===== src/rtl/scroll_pkg.sv =====
// Shared types and constants for the scrolling message source: character codes,
// 7-segment blank, FSM state encoding and the message ROM.
package scroll_pkg;

    typedef logic [4:0] char_t;

    localparam char_t CH_H     = 5'd16;
    localparam char_t CH_L     = 5'd17;
    localparam char_t CH_O     = 5'd18;
    localparam char_t CH_P     = 5'd19;
    localparam char_t CH_U     = 5'd20;
    localparam char_t CH_R     = 5'd21;
    localparam char_t CH_N     = 5'd22;
    localparam char_t CH_DASH  = 5'd23;
    localparam char_t CH_BLANK = 5'd31;

    localparam logic [6:0] SEG_BLANK = 7'b1111111;

    typedef enum logic [2:0] {
        ST_IDLE,
        ST_RUN,
        ST_PAD,
        ST_PAUSE,
        ST_DONE
    } state_t;

    localparam int unsigned ROM_DEPTH = 4;
    localparam char_t MSG_ROM [ROM_DEPTH] = '{CH_H, CH_O, CH_L, 5'd10};

    // Out-of-range indices read as blank so MSG_LEN beyond the ROM stays safe.
    function automatic char_t msg_char(input int unsigned i);
        char_t c;
        c = CH_BLANK;
        for (int unsigned k = 0; k < ROM_DEPTH; k++) begin
            if (k == i) c = MSG_ROM[k];
        end
        return c;
    endfunction

endpackage


===== src/rtl/scroll_message_source_seg7_char_decoder.sv =====
// Combinational character-code to active-low gfedcba segment decoder.
module seg7_char_decoder
    import scroll_pkg::*;
(
    input  char_t      char_i,
    output logic [6:0] seg_c
);

    always_comb begin
        seg_c = SEG_BLANK;
        case (char_i)
            5'd0:     seg_c = 7'b1000000;
            5'd1:     seg_c = 7'b1111001;
            5'd2:     seg_c = 7'b0100100;
            5'd3:     seg_c = 7'b0110000;
            5'd4:     seg_c = 7'b0011001;
            5'd5:     seg_c = 7'b0010010;
            5'd6:     seg_c = 7'b0000010;
            5'd7:     seg_c = 7'b1111000;
            5'd8:     seg_c = 7'b0000000;
            5'd9:     seg_c = 7'b0010000;
            5'd10:    seg_c = 7'b0001000;
            5'd11:    seg_c = 7'b0000011;
            5'd12:    seg_c = 7'b1000110;
            5'd13:    seg_c = 7'b0100001;
            5'd14:    seg_c = 7'b0000110;
            5'd15:    seg_c = 7'b0001110;
            CH_H:     seg_c = 7'b0001001;
            CH_L:     seg_c = 7'b1000111;
            CH_O:     seg_c = 7'b1000000;
            CH_P:     seg_c = 7'b0001100;
            CH_U:     seg_c = 7'b1000001;
            CH_R:     seg_c = 7'b0101111;
            CH_N:     seg_c = 7'b0101011;
            CH_DASH:  seg_c = 7'b0111111;
            default:  seg_c = SEG_BLANK;
        endcase
    end

endmodule


===== src/rtl/scroll_message_source.sv =====
// Emits the ROM message one character per prescaler tick as 7-segment codes with
// a shift strobe, followed by blank padding; supports loop and pause.
module scroll_message_source
    import scroll_pkg::*;
#(
    parameter  int unsigned MSG_LEN   = 4,
    parameter  int unsigned TICK_DIV  = 25000000,
    parameter  int unsigned BLANK_PAD = 6,
    localparam int unsigned IDX_W     = (MSG_LEN > 1) ? $clog2(MSG_LEN) : 1
) (
    input  logic             clock,
    input  logic             En,
    input  logic             start,
    input  logic             pause,
    input  logic             loop,
    output logic [6:0]       seg,
    output logic             shift_stb,
    output logic             busy,
    output logic             done,
    output logic [IDX_W-1:0] char_idx
);

    localparam int unsigned CNT_W = $clog2(TICK_DIV);
    localparam int unsigned PAD_W = (BLANK_PAD > 0) ? $clog2(BLANK_PAD + 1) : 1;

    state_t           state_q, state_d, saved_q, saved_d, mode;
    logic [CNT_W-1:0] cnt_q, cnt_d;
    logic [IDX_W-1:0] idx_q, idx_d, cidx_q, cidx_d;
    logic [PAD_W-1:0] pad_q, pad_d;
    logic [6:0]       seg_q, seg_d, dec_seg;
    logic             stb_q, stb_d, busy_q, busy_d, done_q, done_d;
    logic             tick, eos;

    seg7_char_decoder u_dec (
        .char_i (msg_char(32'(idx_q))),
        .seg_c  (dec_seg)
    );

    always_ff @(posedge clock or negedge En) begin
        if (!En) begin
            state_q <= ST_IDLE;
            saved_q <= ST_RUN;
            cnt_q   <= '0;
            idx_q   <= '0;
            cidx_q  <= '0;
            pad_q   <= '0;
            seg_q   <= SEG_BLANK;
            stb_q   <= 1'b0;
            busy_q  <= 1'b0;
            done_q  <= 1'b0;
        end else begin
            state_q <= state_d;
            saved_q <= saved_d;
            cnt_q   <= cnt_d;
            idx_q   <= idx_d;
            cidx_q  <= cidx_d;
            pad_q   <= pad_d;
            seg_q   <= seg_d;
            stb_q   <= stb_d;
            busy_q  <= busy_d;
            done_q  <= done_d;
        end
    end

    // A released PAUSE behaves as its saved state in the same cycle, so a frozen
    // terminal count fires on the very first unpaused cycle.
    always_comb begin
        state_d = state_q;
        saved_d = saved_q;
        cnt_d   = cnt_q;
        idx_d   = idx_q;
        cidx_d  = cidx_q;
        pad_d   = pad_q;
        seg_d   = seg_q;
        stb_d   = 1'b0;
        eos     = 1'b0;
        mode    = (state_q == ST_PAUSE) ? saved_q : state_q;
        tick    = (cnt_q == CNT_W'(TICK_DIV - 1));

        case (state_q)
            ST_IDLE, ST_DONE: begin
                if (start) begin
                    cnt_d   = '0;
                    idx_d   = '0;
                    pad_d   = '0;
                    saved_d = ST_RUN;
                    state_d = pause ? ST_PAUSE : ST_RUN;
                end
            end
            ST_RUN, ST_PAD, ST_PAUSE: begin
                if (pause) begin
                    state_d = ST_PAUSE;
                    saved_d = mode;
                end else begin
                    state_d = mode;
                    cnt_d   = tick ? '0 : cnt_q + CNT_W'(1);
                    if (tick) begin
                        stb_d = 1'b1;
                        if (mode == ST_RUN) begin
                            seg_d  = dec_seg;
                            cidx_d = idx_q;
                            idx_d  = idx_q + IDX_W'(1);
                            if (idx_q == IDX_W'(MSG_LEN - 1)) begin
                                idx_d = '0;
                                if (BLANK_PAD == 0) eos = 1'b1;
                                else                state_d = ST_PAD;
                            end
                        end else begin
                            seg_d = SEG_BLANK;
                            pad_d = pad_q + PAD_W'(1);
                            if (pad_q == PAD_W'(BLANK_PAD - 1)) eos = 1'b1;
                        end
                    end
                    if (eos) begin
                        pad_d   = '0;
                        idx_d   = '0;
                        state_d = loop ? ST_RUN : ST_DONE;
                    end
                end
            end
            default: state_d = ST_IDLE;
        endcase

        busy_d = (state_d == ST_RUN) || (state_d == ST_PAD) || (state_d == ST_PAUSE);
        done_d = (state_d == ST_DONE);
    end

    assign seg       = seg_q;
    assign shift_stb = stb_q;
    assign busy      = busy_q;
    assign done      = done_q;
    assign char_idx  = cidx_q;

endmodule


===== config.mk =====
export PLATFORM = asap7
export DESIGN_NAME = scroll_message_source
export DESIGN_NICKNAME = d
export VERILOG_FILES = /design/src/rtl/scroll_pkg.sv /design/src/rtl/scroll_message_source_seg7_char_decoder.sv /design/src/rtl/scroll_message_source.sv
export SDC_FILE = /design/constraint.sdc
export NUM_CORES = 1
export LEC_CHECK = 0
export ABC_AREA = 1
export BUFFER_PORTS_ARGS = -buffer_cell BUFx4_ASAP7_75t_R
export CAP_MARGIN = 0
export CORE_AREA = 0.8 0.8 11.5 11.7
export CORNER = TC
export DETAILED_ROUTE_END_ITERATION = 10
export DIE_AREA = 0 0 12.3 12.5
export GPL_TIMING_DRIVEN = 0
export SETUP_SLACK_MARGIN = 15.0
export SLEW_MARGIN = 15
export SYNTH_ARGS = -nofsm -noshare
export SYNTH_HDL_FRONTEND = slang
export SYNTH_SLANG_ARGS = --single-unit
export TNS_END_PERCENT = 30

===== constraint.sdc =====
# times in ps, capacitances in fF
create_clock -name clock -period 290 [get_ports clock]
set_input_delay 43.5 -clock clock [delete_from_list [all_inputs] [get_ports clock]]
set_output_delay 43.5 -clock clock [all_outputs]
set_load 0.5 [all_outputs]

Yosys cells after proc, flatten, opt, wreduce, memory -nomap -nowiden
Memories as Yosys holds them, arrays and structs flattened.
Cells that the tools add are included.

cells by class
  add/sub/neg operators = 3
  multipliers = 0
  div/mod/pow operators = 0
  $lt $le $gt $ge = 0
  equal/unequal tests = 21
  shift-type cells = 0
  multiplexer cells = 43
  bitwise logic cells = 1
  reduce and logical (&&, ||, !) cells = 13

operators with widths
  operator                                                          count
  25-bit 2-to-1 mux                                                 3
  25-bit one-hot mux with 2 select lines                            1
  3-bit 2-to-1 mux                                                  15
  25-bit by 1-bit adder with 25-bit output (second input constant)  1
  25-bit == test (second input constant)                            1
  3-bit one-hot mux with 2 select lines                             3
  2-bit 2-to-1 mux                                                  7
  3-bit by 2-bit == test with 1-bit output (second input constant)  4
  5-bit 2-to-1 mux                                                  2
  5-bit AND reduction                                               2
  3-bit by 1-bit == test with 1-bit output (second input constant)  3
  3-bit == test (second input constant)                             3
  3-bit != test (second input constant)                             3
  3-bit AND reduction                                               3
  1-bit 2-to-1 mux                                                  8
  4-bit 2-to-1 mux                                                  2
  7-bit 2-to-1 mux                                                  1
  2-bit != test (second input constant)                             3
  2-bit == test (first input constant)                              2
  2-bit one-hot mux with 2 select lines                             1
  4-bit AND reduction                                               1
  3-bit by 1-bit adder with 3-bit output (second input constant)    1
  3-bit zero test                                                   1
  3-bit OR reduction                                                1
  other kinds (8)                                                   9

word-level totals
  bits in registers = 48
  bits in latches = 0
  bits in writable memories = 0
  ROM bits = 224
  input bits = 5
  output and inout port bits = 12
  logic and storage cells = 92
  memories kept = 1

memory list
  memory            depth  width  rd ports  clocked after Yosys merged registers in  wr ports  RTL line                                       RTL
  (name not given)  32     7      1         0                                        0         scroll_message_source_seg7_char_decoder.sv:11  case (char_i)

Depth between registers and ports, before layout
Gate-level depths: netlist (run 1).

  depth after elaboration = 13
  depth in mapped cells = 11
  depth with buffers taken out = 11

Modules after synthesis
From an unflattened synthesis (run 1), not the netlist that was laid out.

second synthesis, totals
  cells, all modules = 430
  area total of the unflattened synthesis = 53.334 um^2

by module, submodules not included
  module                 instances  cells each  area an instance (um^2)  sequential area each (um^2)
  scroll_message_source  1          364         46.671                   18.196
  seg7_char_decoder      1          66          6.663                    0.000

Least setup slack after synthesis (run 1)
Ideal clock, no wire load.

  path type = register to register
  start point = register cnt_q[0]
  end point = register idx_q[0]
  library setup time = 24.8 ps
  arrival = 296.1 ps
  required time = 265.2 ps
  setup slack = -30.8 ps
  stages on the path, launching flop included = 11
  path buffers = 0
  period minus slack after synthesis = 320.8 ps
  path through = DFFASRHQNx1 -> NOR2x2 -> NAND2x2 -> NOR2x2 -> NAND2x2 -> NOR3x2 -> AOI21x1 -> NAND2x2 -> NAND2x2 -> NAND2x1 -> OAI21x1

between the ends
  longest elaborated chain between the ends = 7
  elaborated cells on any way between the ends = 10
  classes of those cells = eq/ne (3); mux (6); reduce/logical (1)

ends and longest elaborated chain
  element                                RTL line                      RTL
  start, declared                        scroll_message_source.sv:27   logic [CNT_W-1:0] cnt_q, cnt_d;
  start signal, assigned                 scroll_message_source.sv:54   cnt_q <= cnt_d;
  25-bit == test (*)                     scroll_message_source.sv:78   tick = (cnt_q == CNT_W'(TICK_DIV - 1));
  1-bit 2-to-1 mux                       scroll_message_source.sv:97   if (tick) begin
  1-bit 2-to-1 mux                       scroll_message_source.sv:91   if (pause) begin
  1-bit 2-to-1 mux                       scroll_message_source.sv:80   case (state_q)
  2-bit 2-to-1 mux                       scroll_message_source.sv:114  if (eos) begin
  2-bit 2-to-1 mux                       scroll_message_source.sv:91
  2-bit one-hot mux with 2 select lines  scroll_message_source.sv:80
  end signal, assigned                   scroll_message_source.sv:55   idx_q <= idx_d;
  end, declared                          scroll_message_source.sv:28   logic [IDX_W-1:0] idx_q, idx_d, cidx_q, cidx_d;

Mark *: on every way between the ends. The rest lies on a longest branch, timed or not. The select of a mux whose other input is x is not followed.
A chain may end at the register's enable or synchronous reset.

Worst setup path after layout (run 1)
  start point = register cnt_q[3]
  end point = register seg_q[0], in the netlist seg[0]

between the ends
  longest elaborated chain between the ends = 2

ends and longest elaborated chain
  element                        RTL line                     RTL
  25-bit == test                 scroll_message_source.sv:78
  3-bit AND reduction (no line)  n/a
  end signal, assigned           scroll_message_source.sv:58  seg_q <= seg_d;
  end, declared                  scroll_message_source.sv:30  logic [6:0] seg_q, seg_d, dec_seg;

No other way between the ends.

==> results.sh, run 1 <==
export IMPL_finish_instance_area_um2=59.12
export IMPL_place_hpwl_um=572.3
export IMPL_holdWs_ps=1.799
export IMPL_yosys_top_cells_area="DFFASRHQNx1 (39%), NOR2x1 (6.9%), INVx1 (6.1%), NAND2x1 (5.7%), OAI21x1 (4.5%)"
export IMPL_cts_htree_levels=2
export IMPL_path_max_fanout=6
export IMPL_dieArea_um2=153.8
export IMPL_core_um2=114.9
export IMPL_netlist_area_leader_share_pct=39.24
export IMPL_first_pass_iters=4
export IMPL_clockBufferDepth=2
export IMPL_syn_cell_area_um2=44.44
export IMPL_hold_viol_final=0
export IMPL_wl_um=844
export IMPL_arrival_ps=341
export IMPL_track_usage_pct=7.261
export IMPL_cts_made_buffers=5
export IMPL_peakVddDrop_uv=4387
export IMPL_switchingPower_w=0.0003067
export IMPL_synth_cells=327
export IMPL_yosysSeqAreaShare_pct=39.24
export IMPL_die_h_um=12.50
export IMPL_setup_violations=13
export IMPL_status="finished, violations left"
export IMPL_chipWidth_um=12.30
export IMPL_drive_gt1_share_pct=38.26
export IMPL_via_count=3193
export IMPL_top_layer="M5"
export IMPL_synth_top_cell_by_area="DFFASRHQNx1"
export IMPL_diodes=0
export IMPL_clock_sink_count=46
export IMPL_cts_hold_buf=0
export IMPL_slew_headroom_pct=62.60
export IMPL_max_slew_worst_pin_slew_ps=119.7
export IMPL_ys_warn_count=1
export IMPL_route_m4_wl_um=37
export IMPL_ys_flop_type="DFFASRHQNx1"
export IMPL_dpl_cell_area_um2=50.69
export IMPL_port_buffers=16
export IMPL_grt_overflow=0
export IMPL_post_route_period_util_pct=102.5
export IMPL_clk_pin_slew_worst_paths_ps=27
export IMPL_syn2layout_area_growth_pct=33.04
export IMPL_critPathLaunchType="register"
export IMPL_routed_via_density=5.913
export IMPL_fin_skew_ps=4.876
export IMPL_post_drt_wl_per_cell_um=1.563
export IMPL_cp_end_kind="register"
export IMPL_setup_slack_ps=-7.309
export IMPL_pin_count=17
export IMPL_pwr_share_seq_pct=29.9
export IMPL_fin_tns_setup_ps=-49.02
export IMPL_ys_ff_latch=46
export IMPL_synth_cell_types=40
export IMPL_drv_cap=0
export IMPL_swShare_pct=41.44
export IMPL_rsz0062_at_grt="true"
export IMPL_grt_start_max_net_pins=47
export IMPL_p_int_w=0.0004333
export IMPL_avgSynthCellArea_um2=0.1359
export IMPL_clkPwrFrac_pct=17.0
export IMPL_critPathKind="register to register"
export IMPL_comb_power_share_pct=53.1
export IMPL_globalplace_congestion=0.5398
export IMPL_power_density_nw_per_um2=12520
export IMPL_drc_errors=0
export IMPL_first_iter_violations=31
export IMPL_place_ws_ps=-50.36
export IMPL_required_ps=334
export IMPL_row_count=40
export IMPL_wl_m3_um=461
export IMPL_nNetsFinal=464
export IMPL_grt_pass1_wl_mm=1.417
export IMPL_min_period_ps=297.3
export IMPL_grt_pass1_vias=3069
export IMPL_async_flop_share_pct=100.0
export IMPL_slew_violations=0
export IMPL_timing_fmax_mhz=3364
export IMPL_postRouteAntennaNets=0
export IMPL_p_leak_nw=49.50
export IMPL_violations="negative setup slack"
export IMPL_cts_tree="built"
export IMPL_initial_core_util_pct=38.68
export IMPL_clock_latency_ps=59
export IMPL_wl_m2_um=329
export IMPL_clock_root_buffer="BUFx4"
export IMPL_hold_class="input pin to asynchronous set/reset pin"
[placed cells by master (no fill, tap or decap), types with 13 or more instances in the layout]
master | synthesis | routed
BUFx3 | 1 | 51
INVx1 | 62 | 50
DFFASRHQNx1 | 46 | 46
TIEHIx1 | 1 | 46
NOR2x1 | 35 | 28
NAND2x1 | 29 | 22
BUFx4 | 0 | 21
OAI21x1 | 17 | 17
AND3x1 | 18 | 17
NAND2x2 | 8 | 15
BUFx6f | 2 | 15
INVx2 | 3 | 14
NOR2x2 | 6 | 13
[synth_stat cells (3+ instances only)]
library cell and instances:
DFFASRHQNx1 46, AO32x1 4, NAND2x1 29, INVx1 62, NOR2x1 35, INVx2 3, OAI21x1 17, NAND2x2 8
AND2x2 11, AOI22x1 3, NOR3x1 5, NAND3x1 12, INVx3 3, OA21x2 7, BUFx2 3, AND3x1 18
NOR2x2 6, AOI21x1 10, AO21x1 13
[power groups by stage]
| stage | logic, W | registers, W | clock network (W) |
|---|---|---|---|
| floorplan | 0.000231 | 0.000230 | 0 |
| global placement | 0.000260 | 0.000234 | 0 |
| detailed placement | 0.000262 | 0.000235 | 0 |
| CTS | 0.000375 | 0.000220 | 0.000128 |
| global route | 0.000413 | 0.000223 | 0.000133 |
| finish | 0.000393 | 0.000221 | 0.000126 |
[logic make-up (layout without fill, tap and decap cells)]
logic type,count (synthesis),count (layout),synth area share [%]
simple gates,136,136,33.46
compound gates,65,65,17.22
buf+inv,75,163,8.530
other cells,1,46,0.09843
xor+xnor,4,4,1.444
flops,46,46,39.24
[routing by layer]
metal  vias to the layer above  GRT usage, %
M7                           -             0
M6                           0             0
M5                           0         1.727
M4                          15         1.546
M3                          90         16.50
M2                        1830         15.28
M1                        1258             -
[cell type report]
type	instances	area, um^2
well taps	80	2.333
multi-input cells	205	24.33
plain buffers	6	0.7290
inverters	69	3.397
clock buffers	7	0.9185
clock inverters	1	0.07290
tie cells	46	2.012
fillers	614	55.77
repair buffers	80	7.888
flip-flops and latches	46	17.44
[worst max-delay path: stages, from the launching register on]
cell,delay (ps)
DFFASRHQNx1,72
NOR2x2,25
NAND2x2,22
NOR2x2,16
NAND2x2,22
NOR3x2,20
BUFx3,23
AND3x1,19
BUFx6f,22
NAND2x2,14
OA21x2,23
[through the flow]
step | utilization, % | total power [W] | std cells
after detailed placement | 44.12 | 0.0004965 | 468
after CTS | 50.77 | 0.0007226 | 536
final | 51.46 | 0.0007401 | 540
after global routing | 51.46 | 0.0007687 | 540
after floorplan | - | 0.0004607 | 372
after global placement | 44.12 | 0.0004938 | 468
[path summary, 6_finish.rpt]
| path | start | endpoint | slack, ps | depth (start not counted) |
|---|---|---|---|---|
| setup / recovery | cnt_q[3] | seg[0] | -7 | 10 |
| hold / removal | En | cnt_q[12] | 2 | 1 |
| min in group clock | loop | state_q[2] | 25 | 3 |
| hold reg to reg | saved_q[0] | saved_q[0] | 55 | 1 |
| max in group asynchronous | En | seg[3] | 223 | 1 |
| setup reg to reg | cnt_q[3] | seg[0] | -7 | 10 |
[registers in the layout, indices dropped and copies added, names as in the netlist]
signal	cells
cnt_q	25
seg	5
pad_q	3
saved_q	3
state_q	3
char_idx	2
idx_q	2
busy	1
done	1
shift_stb	1
[timing repair]
item | in CTS | in global routing
setup buffers | 59 | 4
pin swaps | 29 | 23
setup endpoints to repair | 40 | 41
gates cloned | 1 | 0
resized for setup | 27 | 14
endpoints found under the hold margin | 0 | 0
No activity file was read; power rests on OpenSTA's default activity.
==> run 2: changes to the inputs <==
--- a/config.mk
+++ b/config.mk
@@ -10,6 +10,7 @@
 export CAP_MARGIN = 0
 export CORE_AREA = 0.8 0.8 11.5 11.7
 export CORNER = TC
+export CTS_CLUSTER_SIZE = 12
 export DETAILED_ROUTE_END_ITERATION = 10
 export DIE_AREA = 0 0 12.3 12.5
 export GPL_TIMING_DRIVEN = 0
==> constraint.sdc (replaced) <==
# times in ps, capacitances in fF
create_clock -name clock -period 285 [get_ports clock]
set_input_delay 42.75 -clock clock [delete_from_list [all_inputs] [get_ports clock]]
set_output_delay 42.75 -clock clock [all_outputs]
set_load 0.5 [all_outputs]
==> run 2 against run 1 <==
  * The run still ends with negative setup slack unresolved
  * Utilization fell by 0.063 points
  * Final cell count did not move
  * Combinational power rose by 1%
  * First-iteration DRC count rose by 23%
  * Die area did not move
  * Count of clock-buffer cells in the layout did not move
  * Clock power barely moved
  * Setup slack got worse by 6.3 ps
  * Critical path depth did not move
==> results.sh, run 2 (same netlist as run 1, synthesis figures left out) <==
export IMPL_slew_headroom_pct=62.67
export IMPL_post_route_period_util_pct=104.8
export IMPL_reg2reg_depth=10
export IMPL_violations="negative setup slack"
export IMPL_clkPwrFrac_pct=17.1
export IMPL_critPathKind="register to register"
export IMPL_comb_power_share_pct=53.0
export IMPL_grt_pass1_vias=3068
export IMPL_first_pass_iters=2
export IMPL_die_h_um=12.50
export IMPL_peakVddDrop_uv=4473
export IMPL_largest_register_ffs=25
export IMPL_cts_made_buffers=5
export IMPL_clock_root_buffer="BUFx4"
export IMPL_chipWidth_um=12.30
export IMPL_clock_latency_ps=59
export IMPL_hold_viol_final=0
export IMPL_grt_start_max_net_pins=47
export IMPL_routed_via_density=5.848
export IMPL_drive_gt1_share_pct=38.04
export IMPL_setup_violations=26
export IMPL_place_ws_ps=-55.36
export IMPL_timing_fmax_mhz=3349
export IMPL_placed_cells=468
export IMPL_max_slew_worst_pin_slew_ps=119.5
export IMPL_cp_end_kind="register"
export IMPL_clockBufferDepth=2
export IMPL_p_int_w=0.0004399
export IMPL_row_count=40
export IMPL_grt_pass1_wl_mm=1.414
export IMPL_nFillCells=616
export IMPL_status="finished, violations left"
export IMPL_max_flop_register="cnt_q"
export IMPL_diodes=0
export IMPL_dieArea_um2=153.8
export IMPL_fin_cells=540
export IMPL_r2r_end="seg[0]"
export IMPL_final_cell_mix="BUFx3 (52), INVx1 (50), DFFASRHQNx1 (46), TIEHIx1 (46), NOR2x1 (28)"
export IMPL_first_iter_violations=38
export IMPL_place_hpwl_um=572.3
export IMPL_grt_overflow=0
export IMPL_dpl_cell_area_um2=50.69
export IMPL_switchingPower_w=0.0003109
export IMPL_min_period_ps=298.6
export IMPL_path_max_fanout=6
export IMPL_via_count=3158
export IMPL_required_ps=329
export IMPL_cts_htree_levels=2
export IMPL_rsz0062_at_grt="true"
export IMPL_drc_errors=0
export IMPL_initial_core_util_pct=38.68
export IMPL_swShare_pct=41.41
export IMPL_setup_slack_ps=-13.56
export IMPL_finalPower_w=0.0007508
export IMPL_r2r_slack_ps=-14
export IMPL_post_drt_wl_per_cell_um=1.563
export IMPL_cts_tree="built"
export IMPL_critPathLaunchType="register"
export IMPL_clock_sink_count=46
export IMPL_hold_class="input pin to asynchronous set/reset pin"
export IMPL_fin_skew_ps=4.734
export IMPL_track_usage_pct=7.237
export IMPL_arrival_ps=342
export IMPL_seq_area_um2=17.44
export IMPL_nNetsFinal=464
export IMPL_port_buffers=16
export IMPL_pwr_share_seq_pct=30.0
export IMPL_postRouteAntennaNets=0
export IMPL_slew_violations=0
export IMPL_clk_pin_slew_worst_paths_ps=28
export IMPL_core_um2=114.9
export IMPL_cts_hold_buf=0
export IMPL_p_leak_nw=49.44
export IMPL_syn2layout_area_growth_pct=32.87
export IMPL_layout_commonest_cell="BUFx3"
export IMPL_drv_cap=0
export IMPL_wl_um=844
export IMPL_power_density_nw_per_um2=12720
export IMPL_utilization_pct=51.40
export IMPL_rr_startpoint="cnt_q[1]"
export IMPL_multi_input_area_um2=24.28
export IMPL_finish_instance_area_um2=59.05
export IMPL_globalplace_congestion=0.5398
export IMPL_pin_count=17
-- run 2: routing by layer --
metal	GRT usage [%]	routed length, um
M7	0	0
M6	0	0
M5	1.891	15
M4	1.651	38
M3	16.29	464
M2	15.16	326
-- run 2: per-stage QoR --
step                      hold slack [ps]  setup TNS, ps
final                               1.230         -153.1
after global routing                2.862         -462.9
after CTS                           2.135         -131.0
after detailed placement            56.07          -1122
after global placement              55.34          -1065
after floorplan                     16.08         -298.3
-- run 2: worst max-delay path: stages, from the launching register on --
cell         delay (ps)
DFFASRHQNx1          71
NOR2x2               28
NAND2x2              20
NOR2x2               16
NAND2x2              22
NOR3x2               21
BUFx3                23
AND3x1               19
BUFx6f               23
NAND2x2              14
OA21x2               23
-- run 2: area by class of cell --
class                   count  area share, %
plain buffers               6          1.235
clock buffers               7          1.556
clock inverters             1         0.1235
inverters                  69          5.778
multi-input cells         205          41.11
flip-flops and latches     46          29.53
well taps                  80          3.951
tie cells                  46          3.407
repair buffers             80          13.31
-- run 2: how the worst max path moves through the flow --
stage                           end  cells after the start       start
after floorplan            idx_q[0]                     10    cnt_q[9]
after global placement     idx_q[1]                     10   cnt_q[19]
after detailed placement   idx_q[1]                     10   cnt_q[12]
after CTS                      busy                     10    cnt_q[1]
after global routing      cnt_q[22]                     10  state_q[2]
final                        seg[0]                     10    cnt_q[1]
-- run 2: power groups by stage --
stage	sequential (W)	clock, W	combinational (W)
5_1_grt	0.000227	0.000135	0.000418
3_5_place_dp	0.000239	0	0.000267
4_1_cts	0.000224	0.000130	0.000379
6_report	0.000225	0.000128	0.000398
3_3_place_gp	0.000238	0	0.000264
2_1_floorplan	0.000234	0	0.000235
-- run 2: timing repair --
item / in CTS / in global routing
hold endpoints to repair: 0 / 0
cloned: 1 / 0
setup endpoints to repair: 41 / 41
setup buffers: 59 / 4
gates resized for setup: 25 / 15
pin swaps: 27 / 28
